### config.mk
export PLATFORM = ihp-sg13g2
export DESIGN_NAME = ahb_error_slave
export DESIGN_NICKNAME = d
export VERILOG_FILES = /design/src/rtl/ahb_pkg.sv /design/src/rtl/ahb_err_log.sv /design/src/rtl/ahb_error_slave.sv
export SDC_FILE = /design/constraint.sdc
export NUM_CORES = 1
export LEC_CHECK = 0
export BUFFER_PORTS_ARGS = -buffer_cell sg13g2_buf_1
export CAP_MARGIN = 10
export CORE_MARGIN = 20
export CORE_UTILIZATION = 26
export CTS_BUF_LIST = sg13g2_buf_8
export DETAILED_ROUTE_END_ITERATION = 7
export GPL_ROUTABILITY_DRIVEN = 0
export PLACE_DENSITY = 0.89
export SETUP_SLACK_MARGIN = 0.1
export SLEW_MARGIN = 20
export SYNTH_ARGS = -nofsm -noshare
export SYNTH_HDL_FRONTEND = slang
export SYNTH_SLANG_ARGS = --single-unit
### constraint.sdc
create_clock -name HCLK -period 1.6 [get_ports HCLK]
set_input_delay 0.16 -clock HCLK [delete_from_list [all_inputs] [get_ports HCLK]]
set_output_delay 0.16 -clock HCLK [all_outputs]
set_load 0.05 [all_outputs]
### src/rtl/ahb_pkg.sv
// Shared AHB-Lite encodings and the default-slave state type.
// Included by ahb_error_slave and ahb_err_log.
package ahb_pkg;

    typedef enum logic [1:0] {
        HTRANS_IDLE   = 2'b00,
        HTRANS_BUSY   = 2'b01,
        HTRANS_NONSEQ = 2'b10,
        HTRANS_SEQ    = 2'b11
    } htrans_t;

    localparam logic HRESP_OKAY  = 1'b0;
    localparam logic HRESP_ERROR = 1'b1;

    typedef enum logic [1:0] {
        ST_IDLE,
        ST_WAIT,
        ST_ERR1,
        ST_ERR2
    } errslv_state_t;

endpackage

### src/rtl/ahb_err_log.sv
// Error log for the default slave: captures the last faulting address phase,
// keeps a saturating error count and produces a one-cycle interrupt pulse.
module ahb_err_log
    import ahb_pkg::*;
#(
    parameter int ADDR_W  = 32,
    parameter int COUNT_W = 8
) (
    input  logic               HCLK,
    input  logic               HRESET,
    input  logic               capture_i,
    input  logic               clear_i,
    input  logic               irqSet_i,
    input  logic [ADDR_W-1:0]  addr_i,
    input  logic               write_i,
    input  logic [2:0]         size_i,
    output logic [ADDR_W-1:0]  errAddr_o,
    output logic               errWrite_o,
    output logic [2:0]         errSize_o,
    output logic [COUNT_W-1:0] errCount_o,
    output logic               errIrq_o
);

    logic [ADDR_W-1:0]  addr_q,  addr_d;
    logic               write_q, write_d;
    logic [2:0]         size_q,  size_d;
    logic [COUNT_W-1:0] count_q, count_d;
    logic               irq_q;

    // A capture wins over a clear so the new fault is never lost; the clear
    // then only restarts the count from this transfer.
    always_comb begin
        addr_d  = addr_q;
        write_d = write_q;
        size_d  = size_q;
        count_d = count_q;
        if (capture_i) begin
            addr_d  = addr_i;
            write_d = write_i;
            size_d  = size_i;
            if (clear_i) begin
                count_d = COUNT_W'(1);
            end else if (count_q != '1) begin
                count_d = count_q + COUNT_W'(1);
            end
        end else if (clear_i) begin
            addr_d  = '0;
            write_d = 1'b0;
            size_d  = '0;
            count_d = '0;
        end
    end

    always_ff @(posedge HCLK or negedge HRESET) begin
        if (!HRESET) begin
            addr_q  <= '0;
            write_q <= 1'b0;
            size_q  <= '0;
            count_q <= '0;
            irq_q   <= 1'b0;
        end else begin
            addr_q  <= addr_d;
            write_q <= write_d;
            size_q  <= size_d;
            count_q <= count_d;
            irq_q   <= irqSet_i;
        end
    end

    assign errAddr_o  = addr_q;
    assign errWrite_o = write_q;
    assign errSize_o  = size_q;
    assign errCount_o = count_q;
    assign errIrq_o   = irq_q;

endmodule

### src/rtl/ahb_error_slave.sv
// AHB-Lite default slave: zero-wait OKAY for IDLE/BUSY, two-cycle ERROR after
// WAIT_STATES wait cycles for NONSEQ/SEQ. Error log built only with ERROR_SLAVE_LOG_EN.
module ahb_error_slave
    import ahb_pkg::*;
#(
    parameter int                DATA_W        = 64,
    parameter int                ADDR_W        = 32,
    parameter int                WAIT_STATES   = 0,
    parameter logic [63:0]       RDATA_PATTERN = 64'hABCDEF1234567890,
    parameter int                COUNT_W       = 8
) (
    input  logic               HCLK,
    input  logic               HRESET,
    input  logic               HSEL,
    input  logic               HREADY,
    input  logic [1:0]         HTRANS,
    input  logic               HWRITE,
    input  logic [2:0]         HSIZE,
    input  logic [ADDR_W-1:0]  HADDR,
    input  logic [DATA_W-1:0]  HWDATA,
    output logic               HREADYOUT,
    output logic               HRESP,
    output logic [DATA_W-1:0]  HRDATA,
    input  logic               log_clr,
    output logic [ADDR_W-1:0]  err_addr,
    output logic               err_write,
    output logic [2:0]         err_size,
    output logic [COUNT_W-1:0] err_count,
    output logic               err_irq
);

    localparam logic [3:0] WAIT_LOAD = (WAIT_STATES == 0) ? 4'd0 : 4'(WAIT_STATES - 1);

    errslv_state_t state_q, state_d;
    logic [3:0]    waitCnt_q, waitCnt_d;
    logic          accept;

    // Only the HTRANS MSB matters: NONSEQ and SEQ are both faulted.
    assign accept = HSEL & HREADY & HTRANS[1];

    // IDLE and ERR2 are the only states where HREADY can be high, so they
    // are the only states that look at a new address phase.
    always_comb begin
        state_d   = state_q;
        waitCnt_d = waitCnt_q;
        unique case (state_q)
            ST_IDLE, ST_ERR2: begin
                if (accept) begin
                    if (WAIT_STATES == 0) begin
                        state_d = ST_ERR1;
                    end else begin
                        state_d   = ST_WAIT;
                        waitCnt_d = WAIT_LOAD;
                    end
                end else begin
                    state_d = ST_IDLE;
                end
            end
            ST_WAIT: begin
                if (waitCnt_q == 4'd0) begin
                    state_d = ST_ERR1;
                end else begin
                    waitCnt_d = waitCnt_q - 4'd1;
                end
            end
            ST_ERR1: state_d = ST_ERR2;
            default: state_d = ST_IDLE;
        endcase
    end

    always_ff @(posedge HCLK or negedge HRESET) begin
        if (!HRESET) begin
            state_q   <= ST_IDLE;
            waitCnt_q <= 4'd0;
        end else begin
            state_q   <= state_d;
            waitCnt_q <= waitCnt_d;
        end
    end

    assign HREADYOUT = (state_q == ST_IDLE) || (state_q == ST_ERR2);
    assign HRESP     = ((state_q == ST_ERR1) || (state_q == ST_ERR2)) ? HRESP_ERROR : HRESP_OKAY;
    assign HRDATA    = RDATA_PATTERN[DATA_W-1:0];

`ifdef ERROR_SLAVE_LOG_EN
    logic logCapture;
    logic unusedInputs;

    assign logCapture   = accept & HREADYOUT;
    assign unusedInputs = ^{HWDATA, HTRANS[0]};

    ahb_err_log #(
        .ADDR_W  (ADDR_W),
        .COUNT_W (COUNT_W)
    ) u_log (
        .HCLK       (HCLK),
        .HRESET     (HRESET),
        .capture_i  (logCapture),
        .clear_i    (log_clr),
        .irqSet_i   (state_d == ST_ERR1),
        .addr_i     (HADDR),
        .write_i    (HWRITE),
        .size_i     (HSIZE),
        .errAddr_o  (err_addr),
        .errWrite_o (err_write),
        .errSize_o  (err_size),
        .errCount_o (err_count),
        .errIrq_o   (err_irq)
    );
`else
    logic unusedInputs;

    assign unusedInputs = ^{HWDATA, HTRANS[0], HADDR, HWRITE, HSIZE, log_clr};
    assign err_addr     = '0;
    assign err_write    = 1'b0;
    assign err_size     = '0;
    assign err_count    = '0;
    assign err_irq      = 1'b0;
`endif

endmodule
==> implementation parameters, run 1 <==
Parameter                              Value

Finish
  Antenna diode count    0
  Post-route cell area    0.00143 mm^2
  Count of filler cells inserted in the layout    345
  Layout Area Growth over Synthesis    7.51%
  Final net count    253
  Share of post-route cells with drive strength above 1    4.86%
  Sequential Area    294 um^2
  Utilization after layout    29.5%
  Most frequent cells in the layout    77 x sg13g2_tielo, 32 x sg13g2_tiehi, 6 x sg13g2_buf_1, 6 x sg13g2_dfrbpq_1
  Leading cell type in the layout, fill and taps excluded    sg13g2_tielo
  Total area of multi-input combinational cells    218 um^2

Setup path
  Crit-path max FO    7
  Worst reg2reg path depth    3
  Launching point of the worst reg2reg path    state_q[1]$_DFFE_PN0P_
  Crit path required time    1440 ps
  Crit Path Category    reg2out
  Critical Path Start Type    flop
  Crit path from    state_q[1]$_DFFE_PN0P_
  Worst Setup End Kind    output port
  Critical path arrival    790 ps

Power and ir drop
  Peak VDD IR    0.00276 V
  Combinational Power Share    47.7%
  Sw Pwr    407 uW
  Power density over the cells    581 mW/mm^2
  Static leakage    0.212 uW
  Power share of the clock group    22.0%
  Sequential fraction of design power    30.3%
  Internal cell power    423 uW
  Fraction of power spent switching nets    49.1%

STA
  Clock period minus worst slack    945 ps
  Final hold violation count    0
  Pins over their fanout limit    0
  Unrepaired setup endpoints after global routing    false
  Slew Limit Fails    0
  Part of the cycle the worst path needs    59.1%
  Worst-case clock skew    1.60 ps
  Final-layout worst hold slack    236 ps
  Slew HR    91.1%
  Endpoints failing setup    0
  Total Negative Setup Slacks    0 ps
  Worst Max-Slew Pin Slew    224 ps
  Peak Freq    1.06 GHz

Synth
  Part of the Yosys area used for sequential elements    22.1%
  Combined area of all synthesized cells    0.00133 mm^2
  Cells after synthesis    137
  Number of storage elements in the synthesis netlist    6
  Syn Area/Cell    9.69 um^2
  Count of distinct cell types in the synthesized netlist    18
  Number of warning messages in the yosys log    1

Global route
  Via count of the first global-routing pass    437
  Wire length of the first global-routing pass    4.56 mm
  Total Routing Usage GR    3.75%
  Overall overflow remaining after global route    0
  Initial antenna violation count    0
  Largest net degree at the start of global routing    8

Placed design
  Count of input and output buffers    6
  Hpwl dp    3.34 mm
  Placed standard-cell area    0.00136 mm^2

Floorplan
  Effective utilization at floorplan    27.5%
  Standard-cell rows    18
  Die Footprint    0.0124 mm^2
  CORE AREA    0.00483 mm^2
  Horiz. Die Dim    111 um
  Number of placed I/O pins    218
  Well-tap cell count    0
  Die Ht    111 um

Routing
  Total routed wire length on the Metal2 layer    2.13 mm
  Sum of Metal4 wire segment lengths after detailed routing    0 um
  Per-cell via count in the routed design    2.45
  Total vias in the final route    353
  Highest metal layer with signal wires    Metal3
  Avg WL per Cell    24.6 um
  DRT iter0 DRCs    32
  Total detailed-routing wirelength    3.55 mm
  Detailed-routing iteration count for the pre-antenna-repair pass    2
  Number of nets with antenna violations after routing    0
  Final routed DRC violation total    0
  Metal3 Routed Length    1.41 mm

Clock network
  Clock sinks    6
  Number of H-tree branching levels    1
  Latest clock arrival within the worst-skew pair    120 ps
  Clock tree from TritonCTS    built
  Hold buffer count at cts    0
  Inserted Clock Buffers    3
  Clock slew at the register clock pins of the worst setup and hold paths    20 ps
  Post CTS Setup Buffer Count    0
  Root buffer selected by CTS    sg13g2_buf_8
  Max Buffers Root-to-Sink    2
  Post-cts repair resize count    0

Hold path
  Worst hold path type    in2reg
  Hold path cells    3
  Startpoint of the lowest-slack hold path    HTRANS[1]

Status
  Outcome    finished clean

Run
  Maximum Capacitance Violations    0
==> state kept, by name (all words and copies together), names as in the netlist <==
name	cells
waitCnt_q	4
state_q	2
==> cell usage after synthesis <==
cell type	instances	area [um^2]
sg13g2_a21o_1	1	12.7
sg13g2_a21oi_1	1	9.07
sg13g2_a221oi_1	1	14.5
sg13g2_and2_1	2	18.1
sg13g2_buf_1	109	791
sg13g2_dfrbpq_1	6	294
sg13g2_inv_1	2	10.9
sg13g2_mux2_1	2	36.3
sg13g2_nand2b_1	1	9.07
sg13g2_nand2b_2	1	14.5
sg13g2_nand3_1	1	9.07
sg13g2_nor2_1	3	21.8
sg13g2_nor3_2	2	32.7
sg13g2_nor4_2	1	21.8
sg13g2_o21ai_1	1	9.07
sg13g2_or2_1	1	9.07
sg13g2_tiehi	1	7.26
sg13g2_tielo	1	7.26
==> critical path, cell delays in order, from the launching register on <==
cell	delay (ps)
sg13g2_dfrbpq_1	210
sg13g2_nand2b_2	150
sg13g2_and2_1	100
sg13g2_buf_1	200
==> kinds of logic (layout without fill, tap and decap cells) <==
logic type / count (synthesis) / in the layout / synth area share [%]
buf+inv: 111 / 11 / 60.4
compound gates: 4 / 4 / 3.42
other cells: 2 / 109 / 1.09
simple gates: 12 / 12 / 10.2
flops: 6 / 6 / 22.1
mux: 2 / 2 / 2.73
==> metrics by stage <==
stage	cells	worst slack, ps	power (uW)
floorplan	244	696	658
global placement	141	788	632
detailed placement	141	769	636
CTS	144	642	820
global route	144	611	861
finish	144	655	830
==> final timing paths <==
path / endpoint / slack [ps]
max: HREADYOUT / 650
min: state_q[1]$_DFFE_PN0P_ / 240
max reg2reg: waitCnt_q[2]$_DFFE_PN0P_ / 800
min reg2reg: waitCnt_q[3]$_DFFE_PN0P_ / 300
max in group asynchronous: waitCnt_q[1]$_DFFE_PN0P_ / 1240
min in group asynchronous: state_q[1]$_DFFE_PN0P_ / 340
==> final cells by class <==
| type | count | area share (%) |
|---|---|---|
| tie | 109 | 55.4 |
| sequential | 6 | 20.6 |
| multi-input combinational | 18 | 15.2 |
| clock buffer | 3 | 4.96 |
| timing repair buffer | 6 | 3.05 |
| inverter | 2 | 0.762 |
==> power by group through the flow <==
stage / clock [uW] / combinational, uW / sequential (uW)
detailed placement: 0 / 382 / 254
global placement: 0 / 380 / 252
finish: 183 / 396 / 251
floorplan: 0 / 388 / 270
global route: 192 / 415 / 254
CTS: 186 / 382 / 252
==> layer usage <==
layer	track usage (%)	up-vias
Metal1	-	223
Metal2	9.89	130
Metal3	5.67	0
Metal4	0	0
Metal5	0	-
Power figures use the tool's default switching activity.
==> run 2, diff against run 1 <==
- CORE_UTILIZATION: 26 -> 22
- PLACE_DENSITY: 0.89 -> 0.8
- clock period: 1.6 -> 0.8 ns (I/O delays scaled with it)
==> run 2 against run 1 <==
Clock skew about the same. Design area is 7.9% higher. Worst setup slack worse by 590 ps. Flip-flop and latch count unchanged. Die area is 11% higher. First-iteration DRC count shrank 31%. Hold slack worse by 65 ps. Global-route usage is 0.21 points lower. Clock power up 99%. Core utilization fell by 1.8 points. Critical path depth rose by 1. Critical endpoint is now waitCnt_q[1]$_DFFE_PN0P_. Highest routed layer is now Metal4.
==> implementation parameters, run 2 (synthesized netlist as in run 1, its figures left out) <==
Parameter                              Value

Routing
  Total vias in the final route    401 (+14%)
  Number of nets with antenna violations after routing    0 (unchanged)
  Avg WL per Cell    24.4 um (-0.94%)
  Metal3 Routed Length    1.56 mm (+10%)
  Per-cell via count in the routed design    2.59 (+5.5%)
  Sum of Metal4 wire segment lengths after detailed routing    8 um (+8 um)
  Final routed DRC violation total    0 (unchanged)
  DRT iter0 DRCs    22 (-31%)
  Total routed wire length on the Metal2 layer    2.21 mm (+3.6%)
  Detailed-routing iteration count for the pre-antenna-repair pass    3 (+1)
  Total detailed-routing wirelength    3.78 mm (+6.6%)

STA
  Slew Limit Fails    0 (unchanged)
  Final hold violation count    0 (unchanged)
  Slew HR    92.7% (+1.6 points)
  Unrepaired setup endpoints after global routing    true
  Pins over their fanout limit    0 (unchanged)
  Endpoints failing setup    0 (unchanged)
  Worst-case clock skew    1.72 ps (+0.119 ps)
  Peak Freq    1.37 GHz
  Clock period minus worst slack    730 ps
  Setup WS post-layout    69.7 ps (-585 ps)
  Worst Max-Slew Pin Slew    183 ps (-40.7 ps)
  Part of the cycle the worst path needs    91.3%
  Total Negative Setup Slacks    0 ps (unchanged)

Global route
  Largest net degree at the start of global routing    7 (-1)
  Overall overflow remaining after global route    0 (unchanged)
  Total Routing Usage GR    3.54% (-0.21 points)
  Wire length of the first global-routing pass    4.87 mm (+6.6%)
  Via count of the first global-routing pass    467 (+6.9%)
  Initial antenna violation count    0 (unchanged)

Finish
  Top flop regs    waitCnt_q: 4 flops, state_q: 2 flops
  Final net count    263 (+4.0%)
  Largest register FFs    4 (unchanged)
  Non-filler instance count after layout    155 (+7.6%)
  Count of filler cells inserted in the layout    408 (+18%)
  Leading cell type in the layout, fill and taps excluded    sg13g2_tielo
  Share of post-route cells with drive strength above 1    9.68% (+4.8 points)
  Antenna diode count    0 (unchanged)
  Layout Area Growth over Synthesis    16.0%
  Register ranked first by flip-flop count    waitCnt_q
  Most frequent cells in the layout    77 x sg13g2_tielo, 32 x sg13g2_tiehi, 11 x sg13g2_buf_1, 4 x sg13g2_buf_8, 4 x sg13g2_dfrbpq_1

Clock network
  Latest clock arrival within the worst-skew pair    120 ps (about the same)
  Root buffer selected by CTS    sg13g2_buf_8
  Clock slew at the register clock pins of the worst setup and hold paths    20 ps (about the same)
  Max Buffers Root-to-Sink    2 (unchanged)
  Clock tree from TritonCTS    built
  Hold buffer count at cts    0 (unchanged)
  Clock sinks    6 (unchanged)
  Inserted Clock Buffers    3 (unchanged)
  Number of H-tree branching levels    1 (unchanged)

Setup path
  Crit Path Category    reg2reg
  Crit-path slowest cell    sg13g2_dfrbpq_2
  Critical path arrival    730 ps (-60 ps)
  Crit-path max FO    4 (-3)
  Crit path required time    800 ps (-640 ps)
  Worst Setup End Kind    flop
  Series of cell instances along the critical path    nand2b_2 > buf_4 > or2_1 > mux2_1
  Highest cell delay on the worst timing path    180 ps (-30 ps)
  Critical Path Start Type    flop

Placed design
  Count of input and output buffers    6 (unchanged)
  Worst slack after detailed placement    57.0 ps (-712 ps)
  Hpwl dp    3.50 mm (+4.9%)
  Placed insts    143 (+1.4%)

Hold path
  Worst hold path type    in2reg

Floorplan
  Effective utilization at floorplan    23.9% (-3.5 points)
  Die Footprint    0.0139 mm^2 (+11%)
  Standard-cell rows    19 (+1)
  CORE AREA    0.00555 mm^2 (+15%)
  Horiz. Die Dim    118 um (+5.6%)
  Well-tap cell count    0 (unchanged)
  Die Ht    118 um (+5.6%)
  Number of placed I/O pins    218 (unchanged)

Power and ir drop
  Peak VDD IR    0.00449 V (+63%)
  Static leakage    0.249 uW (+17%)
  Power density over the cells    1190 mW/mm^2 (+100%)

Run
  Maximum Capacitance Violations    0 (unchanged)

Status
  Outcome    finished clean
run 2: worst paths after layout:
check / slack (ps) / to / startpoint / cells past startpoint
max: 70 / waitCnt_q[1]$_DFFE_PN0P_ / state_q[1]$_DFFE_PN0P_ / 4
min: 170 / state_q[1]$_DFFE_PN0P_ / HTRANS[1] / 3
max reg2reg: 70 / waitCnt_q[1]$_DFFE_PN0P_ / state_q[1]$_DFFE_PN0P_ / 4
min reg2reg: 290 / waitCnt_q[3]$_DFFE_PN0P_ / waitCnt_q[3]$_DFFE_PN0P_ / 2
max in group asynchronous: 530 / waitCnt_q[2]$_DFFE_PN0P_ / HRESET / 1
min in group asynchronous: 250 / state_q[0]$_DFFE_PN0P_ / HRESET / 1
run 2: per-stage QoR:
step,utilization (%),hold WS [ps],total power [uW],instance area (um^2)
finish,27.8,171,1830,1540
global route,27.8,189,1890,1540
CTS,27.3,166,1780,1520
floorplan,-,177,1330,2110
detailed placement,24.8,288,1300,1380
global placement,24.8,284,1290,1380
run 2: worst max-delay path, delay by kind of cell (launching register included):
family | cells | cell delay [ps]
buffers and inverters | 1 | 100
flip-flops | 1 | 180
multiplexers | 1 | 110
AND/OR/NAND/NOR | 2 | 230
run 2: where the power goes:
group | switching [uW] | total, uW | internal [uW]
clock | 85.9 | 364 | 278
sequential | 21.9 | 500 | 478
combinational | 741 | 961 | 220
run 2: area by class of cell:
type / instances / area (um^2) / share of cell area, %
Clock buffer: 3 / 70.8 / 4.59
Clock inverter: 1 / 5.44 / 0.353
Inverter: 2 / 10.9 / 0.707
Multi-Input combinational cell: 18 / 220 / 14.3
Sequential cell: 6 / 298 / 19.3
Tie cell: 109 / 791 / 51.4
Timing Repair Buffer: 16 / 145 / 9.42
run 2: routing by layer:
layer | GRT usage, % | part of all wire [%] | vias up
Metal4 | 0 | 0.21 | 0
Metal5 | 0 | 0 | -
Metal2 | 9.18 | 58 | 153
Metal1 | - | - | 246
Metal3 | 5.47 | 41 | 2
run 2: timing repair:
item | 4_1_cts | 5_1_grt
pin swaps | 1 | 1
hold endpoints to repair | 0 | 0
setup buffers | 5 | 3
resized for setup | 5 | 2
endpoints found under the setup margin | 6 | 7
==> run 3, diff against run 2 <==
- CORE_UTILIZATION: 22 -> 25
- PLACE_DENSITY: 0.8 -> 0.86
- clock period: 0.8 -> 0.9 ns (I/O delays scaled with it)
==> run 3 against run 2 <==
Total power shrank 16%. Wire length fell by 2.1%. Worst setup slack improved by 66 ps. Critical endpoint is now HREADYOUT. Sequential power fell by 9.2%. Largest power group unchanged. Clock skew is essentially flat. Via count fell by 2.5%. Hold slack gained 15 ps. Non-clock buffer count down 9. Critical path depth decreased by 1. Core utilization increased by 1.7 points.
==> implementation parameters, run 3 (synthesized netlist as in run 1, its figures left out) <==
Parameter                              Value

Routing
  Per-cell via count in the routed design    2.68 (+3.5%)
  Total detailed-routing wirelength    3.70 mm (-2.1%)
  Number of nets with antenna violations after routing    0 (unchanged)
  DRT iter0 DRCs    22 (unchanged)
  Final routed DRC violation total    0 (unchanged)
  Detailed-routing iteration count for the pre-antenna-repair pass    2 (-1)
  Avg WL per Cell    25.3 um (+3.9%)
  Total vias in the final route    391 (-2.5%)

Placed design
  Hpwl dp    3.46 mm (-1.3%)
  Placed standard-cell area    0.00136 mm^2 (-1.2%)
  Count of input and output buffers    6 (unchanged)

Hold path
  Worst hold path type    in2reg
  Startpoint of the lowest-slack hold path    HTRANS[1]

Finish
  Utilization after layout    29.4% (+1.7 points)
  Post-route cell area    0.00145 mm^2 (-5.8%)
  Most frequent cells in the layout    77 x sg13g2_tielo, 32 x sg13g2_tiehi, 5 x sg13g2_buf_1, 5 x sg13g2_dfrbpq_1
  Final net count    254 (-3.4%)
  Top flop regs    waitCnt_q: 4 flops, state_q: 2 flops
  Share of post-route cells with drive strength above 1    6.85% (-2.8 points)
  Layout Area Growth over Synthesis    9.29%
  Largest register FFs    4 (unchanged)
  Antenna diode count    0 (unchanged)
  Leading cell type in the layout, fill and taps excluded    sg13g2_tielo
  Register ranked first by flip-flop count    waitCnt_q

STA
  Worst Max-Slew Pin Slew    227 ps (+43.9 ps)
  Part of the cycle the worst path needs    84.9%
  Clock period minus worst slack    764 ps
  Endpoints failing setup    0 (unchanged)
  Peak Freq    1.31 GHz
  Worst-case clock skew    2.10 ps (+0.382 ps)
  Total Negative Setup Slacks    0 ps (unchanged)
  Final hold violation count    0 (unchanged)
  Slew Limit Fails    0 (unchanged)
  Slew HR    90.9% (-1.7 points)
  Pins over their fanout limit    0 (unchanged)
  Unrepaired setup endpoints after global routing    true

Floorplan
  Well-tap cell count    0 (unchanged)
  CORE AREA    0.00493 mm^2 (-11%)
  Die Ht    113 um (-4.1%)
  Die Footprint    0.0127 mm^2 (-8.0%)
  Number of placed I/O pins    218 (unchanged)
  Standard-cell rows    18 (-1)
  Effective utilization at floorplan    26.9% (+3.0 points)
  Horiz. Die Dim    113 um (-4.1%)

Clock network
  Number of H-tree branching levels    1 (unchanged)
  Clock slew at the register clock pins of the worst setup and hold paths    20 ps (about the same)
  Clock tree from TritonCTS    built
  Hold buffer count at cts    0 (unchanged)
  Root buffer selected by CTS    sg13g2_buf_8
  Clock sinks    6 (unchanged)
  Max Buffers Root-to-Sink    2 (unchanged)
  Latest clock arrival within the worst-skew pair    120 ps (about the same)
  Inserted Clock Buffers    3 (unchanged)

Setup path
  Launching point of the worst reg2reg path    state_q[1]$_DFFE_PN0P_
  Crit-path max FO    5 (+1)
  Critical Path Start Type    flop
  Crit path required time    810 ps (about the same)
  Crit Path Category    reg2out
  Critical path arrival    670 ps (-60 ps)
  Worst Setup End Kind    output port
  Crit path from    state_q[1]$_DFFE_PN0P_

Power and ir drop
  Total power consumption of the routed design    1530 uW (-16%)
  Static leakage    0.218 uW (-13%)
  Power density over the cells    1050 mW/mm^2 (-11%)
  Peak VDD IR    0.00308 V (-31%)

Global route
  Largest net degree at the start of global routing    7 (unchanged)
  Initial antenna violation count    0 (unchanged)
  Overall overflow remaining after global route    0 (unchanged)
  Wire length of the first global-routing pass    4.64 mm (-4.6%)
  Total Routing Usage GR    3.74% (+0.20 points)
  Via count of the first global-routing pass    464 (-0.64%)

Status
  Outcome    finished clean

Run
  Maximum Capacitance Violations    0 (unchanged)
## run 3: changes by cell type in the layout (fill, tap and decap cells not counted)
cell	previous run	this run
sg13g2_buf_1	11	5
sg13g2_buf_2	3	1
sg13g2_and2_1	1	2
sg13g2_and2_2	1	0
sg13g2_buf_8	4	3
sg13g2_dfrbpq_1	4	5
sg13g2_dfrbpq_2	2	1
## run 3: through the flow
stage                     worst slack [ps]  instances  hold slack, ps
after CTS                              113        146             189
after global placement                 135        141             284
after global routing                  91.8        146             200
after floorplan                       87.5        244             187
after detailed placement               120        141             289
final                                  136        146             186
## run 3: repair_timing
item,in CTS,in global routing
resized for setup,1,0
endpoints found under the setup margin,1,2
setup buffers,1,0
pin swaps,0,1
## run 3: path summary, 6_finish.rpt
kind	endpoint	slack [ps]	depth (start not counted)
max in group asynchronous	waitCnt_q[2]$_DFFE_PN0P_	610	1
hold reg to reg	waitCnt_q[3]$_DFFE_PN0P_	300	2
min in group asynchronous	waitCnt_q[3]$_DFFE_PN0P_	260	1
setup / recovery	HREADYOUT	140	3
hold / removal	state_q[1]$_DFFE_PN0P_	190	3
setup reg to reg	waitCnt_q[1]$_DFFE_PN0P_	140	4
## run 3: worst max-delay path, cell delays in order, from the launching register on
cell and delay (ps):
sg13g2_dfrbpq_2 190, sg13g2_nand2b_2 140, sg13g2_and2_1 90, sg13g2_buf_2 130
## run 3: power breakdown
group	switching [uW]	internal, uW
clock	87.3	248
combinational	630	108
sequential	29.3	425
## run 3: cell type report
| class | instances | area, um^2 |
|---|---|---|
| Multi-Input combinational cell | 18 | 218 |
| Timing Repair Buffer | 7 | 59.9 |
| Sequential cell | 6 | 296 |
| Tie cell | 109 | 791 |
| Clock inverter | 1 | 5.44 |
| Clock buffer | 3 | 70.8 |
| Inverter | 2 | 10.9 |
| Fill cell | 349 | 3480 |
## run 3: routing by layer
| layer | wire length, um | global-route usage (%) |
|---|---|---|
| Metal5 | 0 | 0 |
| Metal2 | 2090 | 9.52 |
| Metal4 | 0 | 0 |
| Metal3 | 1610 | 5.92 |
